===== src/rtl/uart_tx_scheduler_if.sv =====
// Byte handshake between the message scheduler and the uart_tx transmitter.
// The scheduler is the master: it strobes tx_en with tx_din and watches tx_busy.
interface uart_tx_scheduler_if;
  logic       tx_en;
  logic [7:0] tx_din;
  logic       tx_busy;

  modport master (output tx_en, output tx_din, input tx_busy);
  modport slave  (input tx_en, input tx_din, output tx_busy);
endinterface


===== src/rtl/uart_tx_scheduler.sv =====
// Shares one uart_tx between alarm, RX-echo and periodic time-report messages.
// Define TX_ECHO_EN to enable the RX echo source; without it rx_done/rx_data are ignored.
module uart_tx_scheduler #(
  parameter int REPORT_DIV   = 1,
  parameter int BUSY_TIMEOUT = 65535
) (
  input  logic                      clk,
  input  logic                      rst,
  input  logic                      clk1sec,
  input  logic                      report_en,
  input  logic                      ring_alarm,
  input  logic                      rx_done,
  input  logic [7:0]                rx_data,
  input  logic [7:0]                hour,
  input  logic [7:0]                min,
  input  logic [7:0]                sec,
  uart_tx_scheduler_if.master       tx,
  output logic                      msg_busy,
  output logic [1:0]                src
);

  localparam int TW = (BUSY_TIMEOUT < 2) ? 1 : $clog2(BUSY_TIMEOUT + 1);

  localparam logic [1:0] SRC_NONE   = 2'd0;
  localparam logic [1:0] SRC_ALARM  = 2'd1;
  localparam logic [1:0] SRC_ECHO   = 2'd2;
  localparam logic [1:0] SRC_REPORT = 2'd3;

  typedef enum logic [2:0] {
    S_IDLE,
    S_GRANT,
    S_SEND,
    S_WAIT_HI,
    S_WAIT_LO
  } state_t;

  state_t      state_reg, state_next;
  logic        ring_d_reg;
  logic        alarm_pend_reg;
  logic        rpt_pend_reg;
  logic [7:0]  tick_cnt_reg;
  logic [3:0]  idx_reg;
  logic [1:0]  src_reg;
  logic [23:0] snap_reg;
  logic [TW-1:0] tmo_cnt_reg;
  logic        tx_en_reg;
  logic [7:0]  tx_din_reg;

  logic        echo_pend;
  logic [7:0]  echo_byte;
  logic [1:0]  grant_src;
  logic [1:0]  cur_src;
  logic [23:0] cur_time;
  logic        load_byte;
  logic [3:0]  byte_idx;
  logic [7:0]  byte_val;

  function automatic logic [7:0] digit(input logic [3:0] nib);
    return 8'h30 + {4'h0, nib};
  endfunction

  function automatic logic [3:0] last_idx(input logic [1:0] s);
    case (s)
      SRC_ALARM:  return 4'd6;
      SRC_REPORT: return 4'd9;
      default:    return 4'd0;
    endcase
  endfunction

  function automatic logic [7:0] msg_byte(input logic [1:0] s, input logic [3:0] i,
                                          input logic [23:0] t, input logic [7:0] eb);
    logic [7:0] b;
    b = 8'h00;
    case (s)
      SRC_ALARM: begin
        case (i)
          4'd0: b = 8'h41;
          4'd1: b = 8'h4C;
          4'd2: b = 8'h41;
          4'd3: b = 8'h52;
          4'd4: b = 8'h4D;
          4'd5: b = 8'h0D;
          default: b = 8'h0A;
        endcase
      end
      SRC_ECHO: b = eb;
      SRC_REPORT: begin
        case (i)
          4'd0: b = digit(t[23:20]);
          4'd1: b = digit(t[19:16]);
          4'd2: b = 8'h3A;
          4'd3: b = digit(t[15:12]);
          4'd4: b = digit(t[11:8]);
          4'd5: b = 8'h3A;
          4'd6: b = digit(t[7:4]);
          4'd7: b = digit(t[3:0]);
          4'd8: b = 8'h0D;
          default: b = 8'h0A;
        endcase
      end
      default: b = 8'h00;
    endcase
    return b;
  endfunction

`ifdef TX_ECHO_EN
  logic       echo_pend_reg;
  logic [7:0] echo_buf_reg;

  // A new rx_done in the grant cycle re-arms the echo so the latest byte is not lost.
  always_ff @(posedge clk or negedge rst) begin
    if (!rst) begin
      echo_pend_reg <= 1'b0;
      echo_buf_reg  <= 8'h00;
    end else begin
      if (state_reg == S_GRANT && grant_src == SRC_ECHO)
        echo_pend_reg <= 1'b0;
      if (rx_done) begin
        echo_pend_reg <= 1'b1;
        echo_buf_reg  <= rx_data;
      end
    end
  end

  assign echo_pend = echo_pend_reg;
  assign echo_byte = echo_buf_reg;
`else
  logic unused_rx;
  assign unused_rx = ^{rx_done, rx_data};
  assign echo_pend = 1'b0;
  assign echo_byte = 8'h00;
`endif

  always_comb begin
    grant_src = SRC_NONE;
    if (alarm_pend_reg)    grant_src = SRC_ALARM;
    else if (echo_pend)    grant_src = SRC_ECHO;
    else if (rpt_pend_reg) grant_src = SRC_REPORT;
  end

  // In GRANT the first byte is built from the live time, which is also what gets snapshotted.
  assign cur_src  = (state_reg == S_GRANT) ? grant_src : src_reg;
  assign cur_time = (state_reg == S_GRANT) ? {hour, min, sec} : snap_reg;
  assign byte_val = msg_byte(cur_src, byte_idx, cur_time, echo_byte);

  always_comb begin
    state_next = state_reg;
    load_byte  = 1'b0;
    byte_idx   = idx_reg;
    case (state_reg)
      S_IDLE: begin
        if (alarm_pend_reg || echo_pend || rpt_pend_reg)
          state_next = S_GRANT;
      end
      S_GRANT: begin
        if (grant_src == SRC_NONE) begin
          state_next = S_IDLE;
        end else begin
          state_next = S_SEND;
          load_byte  = 1'b1;
          byte_idx   = 4'd0;
        end
      end
      S_SEND: state_next = S_WAIT_HI;
      S_WAIT_HI: begin
        if (tx.tx_busy || tmo_cnt_reg == TW'(BUSY_TIMEOUT - 1))
          state_next = S_WAIT_LO;
      end
      S_WAIT_LO: begin
        if (!tx.tx_busy) begin
          if (idx_reg == last_idx(src_reg)) begin
            state_next = S_IDLE;
          end else begin
            state_next = S_SEND;
            load_byte  = 1'b1;
            byte_idx   = idx_reg + 4'd1;
          end
        end
      end
      default: state_next = S_IDLE;
    endcase
  end

  always_ff @(posedge clk or negedge rst) begin
    if (!rst) begin
      state_reg      <= S_IDLE;
      ring_d_reg     <= 1'b0;
      alarm_pend_reg <= 1'b0;
      rpt_pend_reg   <= 1'b0;
      tick_cnt_reg   <= 8'd0;
      idx_reg        <= 4'd0;
      src_reg        <= SRC_NONE;
      snap_reg       <= 24'd0;
      tmo_cnt_reg    <= '0;
      tx_en_reg      <= 1'b0;
      tx_din_reg     <= 8'h00;
    end else begin
      state_reg  <= state_next;
      ring_d_reg <= ring_alarm;
      tx_en_reg  <= load_byte;

      if (state_reg == S_GRANT) begin
        src_reg  <= grant_src;
        snap_reg <= {hour, min, sec};
        if (grant_src == SRC_ALARM)  alarm_pend_reg <= 1'b0;
        if (grant_src == SRC_REPORT) rpt_pend_reg   <= 1'b0;
      end
      if (state_reg != S_IDLE && state_next == S_IDLE)
        src_reg <= SRC_NONE;

      // Request capture comes after the grant clear so a same-cycle request survives.
      if (ring_alarm && !ring_d_reg)
        alarm_pend_reg <= 1'b1;
      if (!report_en) begin
        tick_cnt_reg <= 8'd0;
        rpt_pend_reg <= 1'b0;
      end else if (clk1sec) begin
        if (tick_cnt_reg == 8'(REPORT_DIV - 1)) begin
          tick_cnt_reg <= 8'd0;
          rpt_pend_reg <= 1'b1;
        end else begin
          tick_cnt_reg <= tick_cnt_reg + 8'd1;
        end
      end

      if (state_reg == S_WAIT_HI) tmo_cnt_reg <= tmo_cnt_reg + 1'b1;
      else                        tmo_cnt_reg <= '0;

      if (load_byte) begin
        tx_din_reg <= byte_val;
        idx_reg    <= byte_idx;
      end
    end
  end

  assign tx.tx_en  = tx_en_reg;
  assign tx.tx_din = tx_din_reg;
  assign msg_busy  = (state_reg != S_IDLE);
  assign src       = src_reg;

endmodule


===== src/flat_wrapper.sv =====
// flat-port wrapper written by rule: the top's interface ports become plain ports
module uart_tx_scheduler_flat 
#(
  parameter int REPORT_DIV   = 1,
  parameter int BUSY_TIMEOUT = 65535
)
  (clk, rst, clk1sec, report_en, ring_alarm, rx_done, rx_data, hour, min, sec, msg_busy, src, tx_tx_en, tx_tx_din, tx_tx_busy);
  uart_tx_scheduler_if tx_i ();
  input  logic clk;
  input  logic rst;
  input  logic clk1sec;
  input  logic report_en;
  input  logic ring_alarm;
  input  logic rx_done;
  input  logic [7:0] rx_data;
  input  logic [7:0] hour;
  input  logic [7:0] min;
  input  logic [7:0] sec;
  output logic msg_busy;
  output logic [1:0] src;
  output wire logic [$bits(tx_i.tx_en)-1:0] tx_tx_en;
  output wire logic [$bits(tx_i.tx_din)-1:0] tx_tx_din;
  input wire logic [$bits(tx_i.tx_busy)-1:0] tx_tx_busy;
  assign tx_tx_en = tx_i.tx_en;
  assign tx_tx_din = tx_i.tx_din;
  assign tx_i.tx_busy = tx_tx_busy;
  uart_tx_scheduler #(.REPORT_DIV(REPORT_DIV), .BUSY_TIMEOUT(BUSY_TIMEOUT)) u_core (.clk(clk), .rst(rst), .clk1sec(clk1sec), .report_en(report_en), .ring_alarm(ring_alarm), .rx_done(rx_done), .rx_data(rx_data), .hour(hour), .min(min), .sec(sec), .tx(tx_i), .msg_busy(msg_busy), .src(src));
endmodule

===== config.mk =====
export PLATFORM = ihp-sg13g2
export DESIGN_NAME = uart_tx_scheduler_flat
export DESIGN_NICKNAME = d
export VERILOG_FILES = /design/src/rtl/uart_tx_scheduler_if.sv /design/src/rtl/uart_tx_scheduler.sv /design/src/flat_wrapper.sv
export SDC_FILE = /design/constraint.sdc
export NUM_CORES = 1
export LEC_CHECK = 0
export ABC_AREA = 1
export BUFFER_PORTS_ARGS = -buffer_cell sg13g2_buf_4
export CELL_PAD_IN_SITES_DETAIL_PLACEMENT = 0
export CELL_PAD_IN_SITES_GLOBAL_PLACEMENT = 1
export CORE_UTILIZATION = 27
export DETAILED_ROUTE_END_ITERATION = 8
export PLACE_DENSITY_LB_ADDON = 0.1
export SLEW_MARGIN = 20
export SYNTH_ARGS = -nofsm -noshare
export SYNTH_HDL_FRONTEND = slang
export SYNTH_SLANG_ARGS = --single-unit

===== constraint.sdc =====
create_clock -name clk -period 2.4 [get_ports clk]
set_input_delay 0.12 -clock clk [delete_from_list [all_inputs] [get_ports clk]]
set_output_delay 0.12 -clock clk [all_outputs]
set_load 0.01 [all_outputs]

# == Yosys cells after proc, flatten, opt, wreduce, memory -nomap -nowiden ==
# Cells that the tools add are included.
# totals
in_bits,39
register_bits,69
word_cells,94
output_inout_bits,12
# op_classes
muxes,37
n_reduce_logical,16
addsub,9
n_eq_ne,21
# op_table
operator,n
8-bit case mux with 8 select lines,1
6-bit by 4-bit adder with 7-bit output (first input constant),6
7-bit case mux with 5 select lines,1
24-bit two-way mux,1
8-bit two-way mux,3
4-bit two-way mux,5
16-bit by 1-bit adder with 16-bit output (second input constant),1
16-bit == test (second input constant),1
4-bit by 3-bit == test with 1-bit output (second input constant),4
16-bit two-way mux,1
4-bit case mux with 2 select lines,2
8-bit case mux with 2 select lines,1
3-bit case mux with 5 select lines,1
2-bit two-way mux,6
1-bit two-way mux,11
3-bit two-way mux,3
8-bit by 1-bit adder with 8-bit output (second input constant),1
4-bit by 2-bit == test with 1-bit output (second input constant),2
8-bit logical NOT,1
2-bit by 1-bit == test with 1-bit output (second input constant),3
2-bit == test (second input constant),3
3-bit by 2-bit == test with 1-bit output (second input constant),2
3-bit logical NOT,2
4-bit by 1-bit adder with 4-bit output (second input constant),1
16 further kinds,20

# == Logic depth before layout (Yosys ltp) ==
# Gate-level depths: netlist of run 1.
# logic_depth
word_depth,12
depth_mapped,16
ltp_nobuf,16

# == Least setup slack after synthesis of run 1 ==
# Ideal clock, no wire load.
# synth_path
path_type,reg-to-reg
from,register u_core.state_reg[2]
to,register u_core.tx_din_reg[3] (netlist: u_core.tx.tx_din[3])
arrival_ns,1.211
period_less_slack_ns,1.329
slack_ns,1.071
path_buffers,1
path_stages_with_launch,16
setup_time_ns,0.118
cell_sequence,dfrbpq_1 -> inv_4 -> nor3_2 -> nand3_1 -> nand2_1 -> o21ai_1 -> buf_4 -> nor2_2 -> inv_2 -> nor2_2 -> inv_1 -> o21ai_1 -> nor2_1 -> nand2_1 -> nand2_1 -> nand2_1
# synth_between
elab_chain_cells,6
word_cells_on_any_way,28
# synth_lines
item,line,text
"start, declared",uart_tx_scheduler.sv:37,"state_t state_reg, state_next;"
"start signal, assigned",uart_tx_scheduler.sv:198,state_reg <= state_next;
branches (longest 6 deep; another with 6-bit by 4-bit adder with 7-bit output),-,
"end signal, assigned",uart_tx_scheduler.sv:230,tx_din_reg <= byte_val;
"end, declared",uart_tx_scheduler.sv:47,logic [7:0] tx_din_reg;
# Several ways; the timed one is not identified.
# A chain may end at the register's enable or synchronous reset.

# == Worst setup path after layout of run 1 ==
# layout_path
from,register u_core.rpt_pend_reg
to,register u_core.tx_din_reg[3] (netlist: u_core.tx.tx_din[3])
# layout_between
elab_chain_cells,9
word_cells_on_any_way,24
# layout_lines
item,line,text
"start, declared",uart_tx_scheduler.sv:40,logic rpt_pend_reg;
"start signal, assigned",uart_tx_scheduler.sv:189,rpt_pend_reg <= 1'b0;
"start signal, assigned",uart_tx_scheduler.sv:206,if (grant_src == SRC_REPORT) rpt_pend_reg <= 1'b0;
"start signal, assigned",uart_tx_scheduler.sv:216,rpt_pend_reg <= 1'b0;
2-bit two-way mux *,uart_tx_scheduler.sv:138,else if (rpt_pend_reg) grant_src = SRC_REPORT;
2-bit two-way mux *,uart_tx_scheduler.sv:136,if (alarm_pend_reg) grant_src = SRC_ALARM;
2-bit logical NOT,uart_tx_scheduler.sv:156,if (grant_src == SRC_NONE) begin
4-bit two-way mux,uart_tx_scheduler.sv:156,
4-bit case mux with 2 select lines,uart_tx_scheduler.sv:150,case (state_reg)
4-bit by 2-bit == test with 1-bit output (tied with other cells),"uart_tx_scheduler.sv:76, uart_tx_scheduler.sv:88",
2-bit OR reduction (no source line),-,
8-bit case mux with 8 select lines / 7-bit case mux with 5 select lines (equally long branches),"uart_tx_scheduler.sv:88, uart_tx_scheduler.sv:76",
8-bit case mux with 2 select lines,uart_tx_scheduler.sv:74,case (s)
# Every way passes the cells marked *; elsewhere a longest branch is shown, timed or not.

==> results_dict.tcl, run 1 <==
set metrics [dict create \
    status "finished with violations" \
    violations "fanout limit" \
    track_usage_pct 4.884 \
    switching_share_pct 21.21 \
    critPathMaxFanout 8 \
    cpLargestDelayFamily "simple AND/OR/NAND/NOR gates" \
    port_buffers 40 \
    core-area_um2 22010 \
    antenna_found_initial 0 \
    nets 487 \
    synth-seq-cells 68 \
    slew_violations 0 \
    cts.clk_slew.worst_paths_ns 0.03 \
    tns_ns 0 \
    grt.overflow.total 0 \
    cp_common_cell "nand2_1" \
    hold_viol 0 \
    nWellTaps 0 \
    synth-simple-area-share_pct 26.56 \
    crit_path_end_kind "flip-flop" \
    drive_gt1_share_pct 17.47 \
    die_height_um 184.6 \
    worst-r2r-setup-slack_ns 0.74 \
    startpoint_type "flip-flop" \
    hp-class "input port to async pin" \
    cp.required_ns 2.58 \
    final_cell_mix "dfrbpq_1 (68), nand2_1 (63), inv_1 (54)" \
    root_buffer "buf_8" \
    synth_warnings 1 \
    relSlewSlack_pct 90.08 \
    area_growth_pct 24.99 \
    postRouteAntennaNets 0 \
    dp.cells 427 \
    p_total_uw 4280 \
    place_area_um2 6702 \
    synth_compound_area_share_pct 5.646 \
    muxShareOfSynthArea_pct 6.909 \
    first_pass_iters 4 \
    drt-metal2-wl_mm 5.563 \
    ys_seq_area_share_pct 55.15 \
    grt_pass1_vias 2912 \
    tritoncts "built" \
    cp-startpoint "u_core.rpt_pend_reg" \
    antenna-diode-count 0 \
    cts_resized 0 \
    internal-power_uw 3371 \
    fp.dieW_um 184.6 \
    power_frac_clock_pct 33.3 \
    cts.sinks 68 \
    metal4_length_um 7 \
    synth_area_um2 6040 \
    synth.distinct_cells 28 \
    cp.arrival_ns 1.83 \
    path_depth 13 \
    power_leakage_uw 0.9458 \
    r2r_end "u_core.tx.tx_din[3]" \
    switchingPower_uw 907.8 \
    stdcell_count 458 \
    routed-via-count 2571 \
    io_pins 51 \
    max_freq_ghz 0.6040 \
    clkLatencyLatePin_ns 0.30 \
    power_frac_comb_pct 18.9 \
    start_util_pct 27.45 \
    reg2reg_depth 13 \
    syn_nets 413 \
    drc 0 \
    mostFrequentLayoutCell "dfrbpq_1" \
    drv_fanout 1 \
    setup_viol 0 \
    grt_max_degree 17 \
    largest_reg_flops 24 \
    critPathMaxStageDelay_ns 0.25 \
    place_congestion 0.4730 \
    wl_mm 11.20 \
    postSynthCellCount 374 \
    min_period_over_period_pct 68.98 \
    design_area_um2 7550 \
    syn_area_per_cell_um2 16.15 \
    drtIter0Drc 75 \
    crit_slowest_cell "nand4_1" \
    htree_num_levels 4 \
    irDropWorstVdd_v 0.005837 \
    multi_input_area_um2 2362 \
    powerDensity_nw_per_um2 566.9 \
    final_core_utilization_pct 34.31 \
    sequentialPowerShare_pct 47.8 \
    cts_buffer_depth 2 \
    criticalPathCategory "flip-flop to flip-flop" \
    rr_startpoint "u_core.rpt_pend_reg" \
    maxCapViolCount 0 \
    fillers 1444 \
    rows 39 \
    finClkSkew_ns 0.006107 \
    numCtsBuffers 17 \
    crit_chain "nor2_1 -> nand2b_2 -> buf_1 -> nand4_1 -> inv_1 -> nand3_1 -> nor2_2 -> nand2_1 -> nand3_1 -> nor2_1 -> nand2_1 -> nand2_1 -> nand2_1" \
    wl_metal3_mm 5.631 \
    wl_per_cell_um 24.46 \
    tightest_slew_ns 0.2487 \
    period_needed_ns 1.656 \
    critical_path_buf_inv_count 2 \
    endpoint "u_core.tx.tx_din[3]" \
    grt_pass1_wl_mm 18.22 \
    synth_xor_xnor_area_share_pct 0 \
    synth_comb_area_leader "simple AND/OR/NAND/NOR gates" \
    rsz0062_at_grt "false" \
    routed_via_density 5.614 \
    seqCellArea_um2 3331 \
    dieArea_um2 34070 \
    dp_hpwl_mm 8.870 \
]
[worst min path at each step]
stage / startpoint / endpoint / slack (ns)
4_1_cts: clk1sec / u_core.tick_cnt_reg[0] / 0.01
2_1_floorplan: ring_alarm / u_core.ring_d_reg / 0.15
3_3_place_gp: ring_alarm / u_core.ring_d_reg / 0.22
3_5_place_dp: ring_alarm / u_core.ring_d_reg / 0.22
5_1_grt: rst / u_core.snap_reg[7] / 0.001
6_report: rst / u_core.snap_reg[7] / 0.03
[stage by stage]
step	hold slack, ns	setup slack (ns)
finish	0.02848	0.7445
global route	0.001419	0.5098
CTS	0.01371	0.7044
detailed placement	0.2168	0.7244
global placement	0.2177	0.7281
floorplan	0.1522	1.071
[synthesized netlist by cell type, drive strengths merged]
| cell | n | area share [%] |
|---|---|---|
| dfrbpq | 68 | 55 |
| nand2 | 67 | 8.3 |
| inv | 49 | 4.7 |
| nor2 | 49 | 6.3 |
| nor3 | 33 | 5.3 |
| mux2 | 23 | 6.9 |
| o21ai | 20 | 3.0 |
| nand3 | 17 | 2.6 |
| a21oi | 12 | 1.9 |
| nor2b | 10 | 1.5 |
| nand2b | 7 | 1.1 |
| buf | 6 | 0.93 |
| nand4 | 4 | 0.72 |
| a22oi | 3 | 0.54 |
| nor4 | 2 | 0.36 |
| a21o | 1 | 0.21 |
| and2 | 1 | 0.15 |
| nand3b | 1 | 0.21 |
| tielo | 1 | 0.12 |
[repair_timing]
item	in CTS	in global routing
setup buffers	0	0
hold buffers	2	0
endpoints found under the hold margin	4	0
[power by group through the flow]
stage	logic (µW)	registers (µW)	clock network [µW]
final	809	2050	1420
after global routing	927	2070	1500
after CTS	840	2050	1450
after detailed placement	834	2060	0
after global placement	850	2060	0
after floorplan	546	2050	0
[metal layers]
layer | vias up | track usage (%) | share of wire (%)
Metal4 | 0 | 0 | 0.062
Metal2 | 1138 | 10.93 | 50
Metal3 | 4 | 8.773 | 50
Metal1 | 1429 | - | -
Metal5 | - | 0 | 0
[kinds of logic (layout without fill, tap and decap cells)]
kind of cell	count (synthesis)	after routing
buffers and inverters	55	139
muxes	23	23
DFF	68	68
other	1	1
AOI/OAI and AO/OA	36	36
and+or+nand+nor	191	191
[layout make-up]
cell class | instances | area share [%]
timing repair buffer | 61 | 9.950
inverter | 49 | 3.749
multi-input combinational | 250 | 31.29
tie | 1 | 0.09613
sequential | 68 | 44.12
clock inverter | 12 | 0.8652
clock buffer | 17 | 9.925
[worst reg2reg max path: stages, from the launching register on]
cell      delay, ns
dfrbpq_1       0.19
nor2_1         0.10
nand2b_2       0.12
buf_1          0.15
nand4_1        0.25
inv_1          0.07
nand3_1        0.19
nor2_2         0.17
nand2_1        0.07
nand3_1        0.06
nor2_1         0.04
nand2_1        0.05
nand2_1        0.06
nand2_1        0.03
(Power assumes the default switching activity.)
==> run 2, diff against run 1 <==
Clock period 2.4 ns to 1.7 ns, I/O delays scaled along.
==> run 2 against run 1 <==
  * The run still ends with fanout limit unresolved
  * Register-to-register slack lost 0.59 ns
  * Setup slack worse by 0.59 ns
  * Clock power is 42% higher
  * Maximum frequency is 7.1% higher
  * Wire length up 5.7%
  * Non-clock buffer count rose by 38
  * Count of clock-buffer cells in the layout unchanged
  * Critical path type unchanged
  * Critical endpoint unchanged
  * Largest cell class unchanged
==> results_dict.tcl, run 2 (same netlist as run 1, synthesis figures left out) <==
set metrics [dict create \
    status "finished with violations" \
    violations "fanout limit" \
    max_freq_ghz 0.6472 \
    dieArea_um2 34070 \
    wl_per_cell_um 23.87 \
    wl_mm 11.84 \
    cts.sinks 68 \
    min_period_over_period_pct 90.89 \
    startpoint_type "flip-flop" \
    die_height_um 184.6 \
    grt.overflow.total 0 \
    routed_via_density 5.329 \
    criticalPathCategory "flip-flop to flip-flop" \
    powerDensity_nw_per_um2 762.5 \
    switching_share_pct 21.67 \
    numCtsBuffers 17 \
    dp.cells 437 \
    postRouteAntennaNets 0 \
    first_pass_iters 4 \
    nets 525 \
    place_congestion 0.4801 \
    hp-class "input port to flip-flop" \
    finClkSkew_ns 0.01317 \
    cts_buffer_depth 2 \
    core-area_um2 22010 \
    critPathMaxFanout 5 \
    p_total_uw 6151 \
    tritoncts "built" \
    power_frac_clock_pct 32.9 \
    grt_pass1_vias 2968 \
    mostFrequentLayoutCell "dfrbpq_1" \
    drc 0 \
    routed-via-count 2643 \
    hold_ws_ns 0.01541 \
    cts.clk_slew.worst_paths_ns 0.03 \
    maxCapViolCount 0 \
    metal4_length_um 30 \
    io_pins 51 \
    root_buffer "buf_8" \
    tns_ns 0 \
    setup_viol 0 \
    nWellTaps 0 \
    internal-power_uw 4817 \
    wl_metal3_mm 5.774 \
    start_util_pct 27.45 \
    tightest_slew_ns 0.2745 \
    clkLatencyLatePin_ns 0.30 \
    relSlewSlack_pct 89.05 \
    crit_path_end_kind "flip-flop" \
    drv_fanout 1 \
    drt-metal2-wl_mm 6.034 \
    area_growth_pct 33.55 \
    switchingPower_uw 1333 \
    htree_num_levels 4 \
    crit_chain "nor3_2 -> inv_2 -> nor2_2 -> nand3_1 -> nand3_1 -> nand3_1 -> nor2_2 -> nand2_1 -> nand3_1 -> nor2_1 -> nand2_1 -> nand2_1 -> nand2_1" \
    rsz0062_at_grt "false" \
    drive_gt1_share_pct 18.35 \
    critPathMaxStageDelay_ns 0.22 \
    rows 39 \
    slew_violations 0 \
    dr.max_layer_used "Metal4" \
    grt_pass1_wl_mm 18.77 \
    power_frac_comb_pct 20.1 \
    track_usage_pct 5.014 \
    antenna-diode-count 0 \
    cp.required_ns 1.88 \
    fp.dieW_um 184.6 \
    hold_viol 0 \
    port_buffers 40 \
    power_leakage_uw 0.9249 \
    fillers 1398 \
    sequentialPowerShare_pct 47.0 \
    dp_hpwl_mm 8.960 \
    largest_reg_flops 24 \
    crit_slowest_cell "dfrbpq_1" \
    drtIter0Drc 102 \
    grt_max_degree 17 \
    period_needed_ns 1.545 \
    stdcell_count 496 \
    final_cell_mix "dfrbpq_1 (66), nand2_1 (61), inv_1 (54)" \
    cp.arrival_ns 1.73 \
    irDropWorstVdd_v 0.009684 \
    antenna_found_initial 0 \
]
-- run 2: cell count changes in the layout (fill, tap and decap cells not counted) --
cell	delta
buf_2	+4
nor2b_1	-2
nor2b_2	+2
dfrbpq_1	-2
buf_1	+10
nand2_2	+2
nand2_1	-2
dlygate4sd3_1	+23
buf_4	+1
dfrbpq_2	+2
-- run 2: final timing paths --
kind,startpoint,endpoint,slack (ns),cells past startpoint
worst max-delay path,u_core.state_reg[1],u_core.tx.tx_din[3],0.15,13
worst min-delay path,sec[1],u_core.snap_reg[1],0.02,2
worst max register to register,u_core.state_reg[1],u_core.tx.tx_din[3],0.15,13
worst min register to register,u_core.tmo_cnt_reg[15],u_core.tmo_cnt_reg[15],0.28,1
max in group asynchronous,rst,u_core.snap_reg[6],0.79,4
min in group asynchronous,rst,u_core.snap_reg[18],0.36,2
-- run 2: stage by stage --
| step | worst slack, ns | area [µm²] | util, % |
|---|---|---|---|
| 6_report | 0.1549 | 8067 | 36.66 |
| 2_1_floorplan | 0.3708 | 6040 | - |
| 4_1_cts | 0.07740 | 7943 | 36.10 |
| 3_5_place_dp | 0.09002 | 6786 | 30.84 |
| 5_1_grt | 0.0005966 | 8067 | 36.66 |
| 3_3_place_gp | 0.1126 | 6786 | 30.84 |
-- run 2: final cells by class --
cell class / instances / area (µm²) / area share [%]
Sequential cell: 68 / 3335 / 41.34
Multi-Input combinational cell: 250 / 2377 / 29.46
Timing Repair Buffer: 99 / 1250 / 15.50
Clock buffer: 17 / 749.3 / 9.289
Inverter: 49 / 283.0 / 3.509
Clock inverter: 12 / 65.32 / 0.8097
Tie cell: 1 / 7.258 / 0.08997
-- run 2: metal layers --
layer | track usage, % | vias to the layer above
Metal4 | 0 | 0
Metal1 | - | 1503
Metal2 | 11.35 | 1129
Metal5 | 0 | -
Metal3 | 8.906 | 11
-- run 2: critical path, delay by kind of cell (launching register included) --
family / cells / cell delay [ns]
buf+inv: 1 / 0.06
flops: 1 / 0.22
simple gates: 12 / 1.15
-- run 2: power by group through the flow --
| stage | sequential [µW] | combinational, µW | clock [µW] |
|---|---|---|---|
| CTS | 2900 | 1250 | 2080 |
| finish | 2890 | 1240 | 2020 |
| global placement | 2900 | 1230 | 0 |
| global route | 2920 | 1400 | 2150 |
| floorplan | 2890 | 771 | 0 |
| detailed placement | 2900 | 1220 | 0 |
-- run 2: repair_timing --
item	in CTS	in global routing
hold buffers	21	4
setup buffers	0	5
resized for setup	0	7
setup endpoints to repair	0	4
endpoints found under the hold margin	25	4
==> run 3, diff against run 2 <==
Settings changed: ABC_AREA 1 to 0, HOLD_SLACK_MARGIN set to 0.06.
==> run 3 against run 2 <==
  * The run still ends with fanout limit unresolved
  * Area after synthesis grew 4.3%
  * Power grew 2.8%
  * Via count grew 4.5%
  * Count of clock-buffer cells in the layout is the same
  * First-iteration DRC count grew 37%
  * Setup slack lost 0.042 ns
==> results_dict.tcl, run 3 <==
set metrics [dict create \
    drtIter0Drc 140 \
    wl_metal3_mm 6.009 \
    largest_reg_flops 24 \
    violations "fanout limit" \
    irDropWorstVdd_v 0.007305 \
    tritoncts "built" \
    startpoint_type "flip-flop" \
    synth_common_cells "dfrbpq_1 (68), nor2_1 (43), mux2_1 (27)" \
    tns_ns 0 \
    synth.distinct_cells 34 \
    period_needed_ns 1.587 \
    cts_resized 0 \
    dieArea_um2 35250 \
    hold_ws_ns 0.2750 \
    power_leakage_uw 0.9693 \
    postRouteAntennaNets 0 \
    syn_area_per_cell_um2 18.21 \
    start_util_pct 27.38 \
    hold_viol 0 \
    slew_violations 0 \
    track_usage_pct 4.933 \
    rr_startpoint "u_core.state_reg[2]" \
    final_cell_mix "dfrbpq_1 (68), buf_4 (44), nor2_1 (43)" \
    critPathMaxFanout 7 \
    max_freq_ghz 0.6301 \
    min_period_over_period_pct 93.35 \
    min-delay-start "ring_alarm" \
    synth_warnings 1 \
    netlist_top_cells_area "dfrbpq_1 (53%), mux2_1 (7.8%), nor2_1 (5.0%)" \
    r2r_end "u_core.tx.tx_din[2]" \
    worst-r2r-setup-slack_ns 0.11 \
    wl_per_cell_um 25.96 \
    syn_nets 385 \
    criticalPathCategory "flip-flop to flip-flop" \
    routed_via_density 5.800 \
    synth_area_um2 6300 \
    grt_pass1_vias 3085 \
    final_core_utilization_pct 36.28 \
    rsz0062_at_grt "false" \
    relSlewSlack_pct 80.29 \
    antenna-diode-count 0 \
    cts_buffer_depth 2 \
    io_pins 51 \
    metal4_length_um 53 \
    grt_pass1_wl_mm 19.66 \
    cts.clk_slew.worst_paths_ns 0.03 \
    status "finished with violations" \
    root_buffer "buf_8" \
    antenna_found_initial 0 \
    first_pass_iters 4 \
    yosysTopAreaCell "dfrbpq_1" \
    ys_seq_area_share_pct 52.88 \
    numCtsBuffers 17 \
    grt.overflow.total 0 \
    core-area_um2 23010 \
    wl_mm 12.36 \
    nets 505 \
    reg2reg_depth 8 \
    rows 40 \
    powerDensity_nw_per_um2 757.7 \
    fp.dieW_um 187.7 \
    synth_top_area_share_pct 52.88 \
    setup_viol 0 \
    port_buffers 40 \
    design_area_um2 8346 \
    synth-seq-cells 68 \
    die_height_um 187.7 \
    whs_endpoint "u_core.ring_d_reg" \
    crit_path_end_kind "flip-flop" \
    drive_gt1_share_pct 15.76 \
    place_area_um2 7020 \
    yosysMostFrequentCell "dfrbpq_1" \
    routed-via-count 2761 \
    hp-class "input port to flip-flop" \
    ys.flop_type "dfrbpq_1" \
    drt-metal2-wl_mm 6.294 \
    cts.sinks 68 \
    area_growth_pct 32.49 \
    postSynthCellCount 346 \
    maxCapViolCount 0 \
    tightest_slew_ns 0.4943 \
    fillers 1484 \
    grt_max_degree 17 \
    place_congestion 0.4819 \
    whs_path_depth 2 \
    clkLatencyLatePin_ns 0.30 \
    cp.arrival_ns 1.75 \
    drc 0 \
    drv_fanout 1 \
    cp.required_ns 1.86 \
    mostFrequentLayoutCell "dfrbpq_1" \
    nWellTaps 0 \
    htree_num_levels 4 \
    finClkSkew_ns 0.01310 \
    dp_hpwl_mm 9.296 \
]
## run 3: cell count changes in the layout (fill, tap and decap cells not counted), moves of 8 or more
cell / before / now
nand2_1: 61 / 24
inv_1: 54 / 27
nor3_1: 30 / 8
xor2_1: 0 / 15
a21oi_1: 11 / 21
buf_1: 29 / 37
xnor2_1: 0 / 8
## run 3: critical path: stages, from the launching register on
cell      delay, ns
dfrbpq_1       0.24
nor2b_2        0.19
a21oi_1        0.10
nor4_2         0.43
nor2_1         0.09
or3_1          0.15
a21o_1         0.12
and3_1         0.07
o21ai_1        0.07
## run 3: how the worst max path moves through the flow
stage / start / slack, ns / endpoint / cells after the start
6_report: u_core.state_reg[2] / 0.11 / u_core.tx.tx_din[2] / 8
5_1_grt: u_core.state_reg[2] / 0.001 / u_core.tx.tx_din[2] / 8
4_1_cts: u_core.state_reg[0] / 0.07 / u_core.tx.tx_din[2] / 9
3_5_place_dp: u_core.alarm_pend_reg / 0.1 / u_core.tx.tx_din[1] / 9
3_3_place_gp: u_core.state_reg[2] / 0.12 / u_core.tx.tx_din[1] / 11
2_1_floorplan: u_core.state_reg[2] / 0.26 / u_core.tx.tx_din[2] / 11
## run 3: cell type report
class,count,area (µm²),share of cell area [%]
inverter,17,99.79,1.196
clock buffer,17,749.3,8.978
tie,1,7.258,0.08696
multi-input combinational,247,2669,31.98
timing repair buffer,114,1424,17.07
sequential,68,3331,39.91
clock inverter,12,65.32,0.7826
## run 3: logic make-up (layout without fill, tap and decap cells)
| logic type | Yosys count | in the layout | share of synthesized area, % |
|---|---|---|---|
| muxes | 27 | 27 | 7.777 |
| AOI/OAI and AO/OA | 57 | 57 | 9.010 |
| xor gates and xnor gates | 23 | 23 | 5.300 |
| buffers and inverters | 30 | 160 | 4.637 |
| and+or+nand+nor | 140 | 140 | 20.28 |
| other | 1 | 1 | 0.1152 |
| DFF | 68 | 68 | 52.88 |
## run 3: repair_timing
action,4_1_cts,5_1_grt
setup buffers,0,2
setup endpoints to repair,0,4
endpoints found under the hold margin,34,0
hold buffers,30,0
## run 3: power by group
group | internal (µW) | switching, µW
sequential | 2780 | 132
combinational | 725 | 668
clock | 1430 | 593
total | 4930 | 1390
## run 3: per-layer routing
layer	vias up	GRT usage, %	part of all wire, %
Metal1	1499	-	-
Metal5	-	0	0
Metal3	11	8.654	49
Metal4	0	0	0.43
Metal2	1251	11.33	51
## run 3: through the flow
step	std cells	power, µW	setup slack, ns
6_report	476	6324	0.1130
5_1_grt	476	6638	0.001464
4_1_cts	474	6396	0.07088
3_5_place_dp	415	4288	0.09740
3_3_place_gp	415	4299	0.1166
2_1_floorplan	346	3792	0.2597
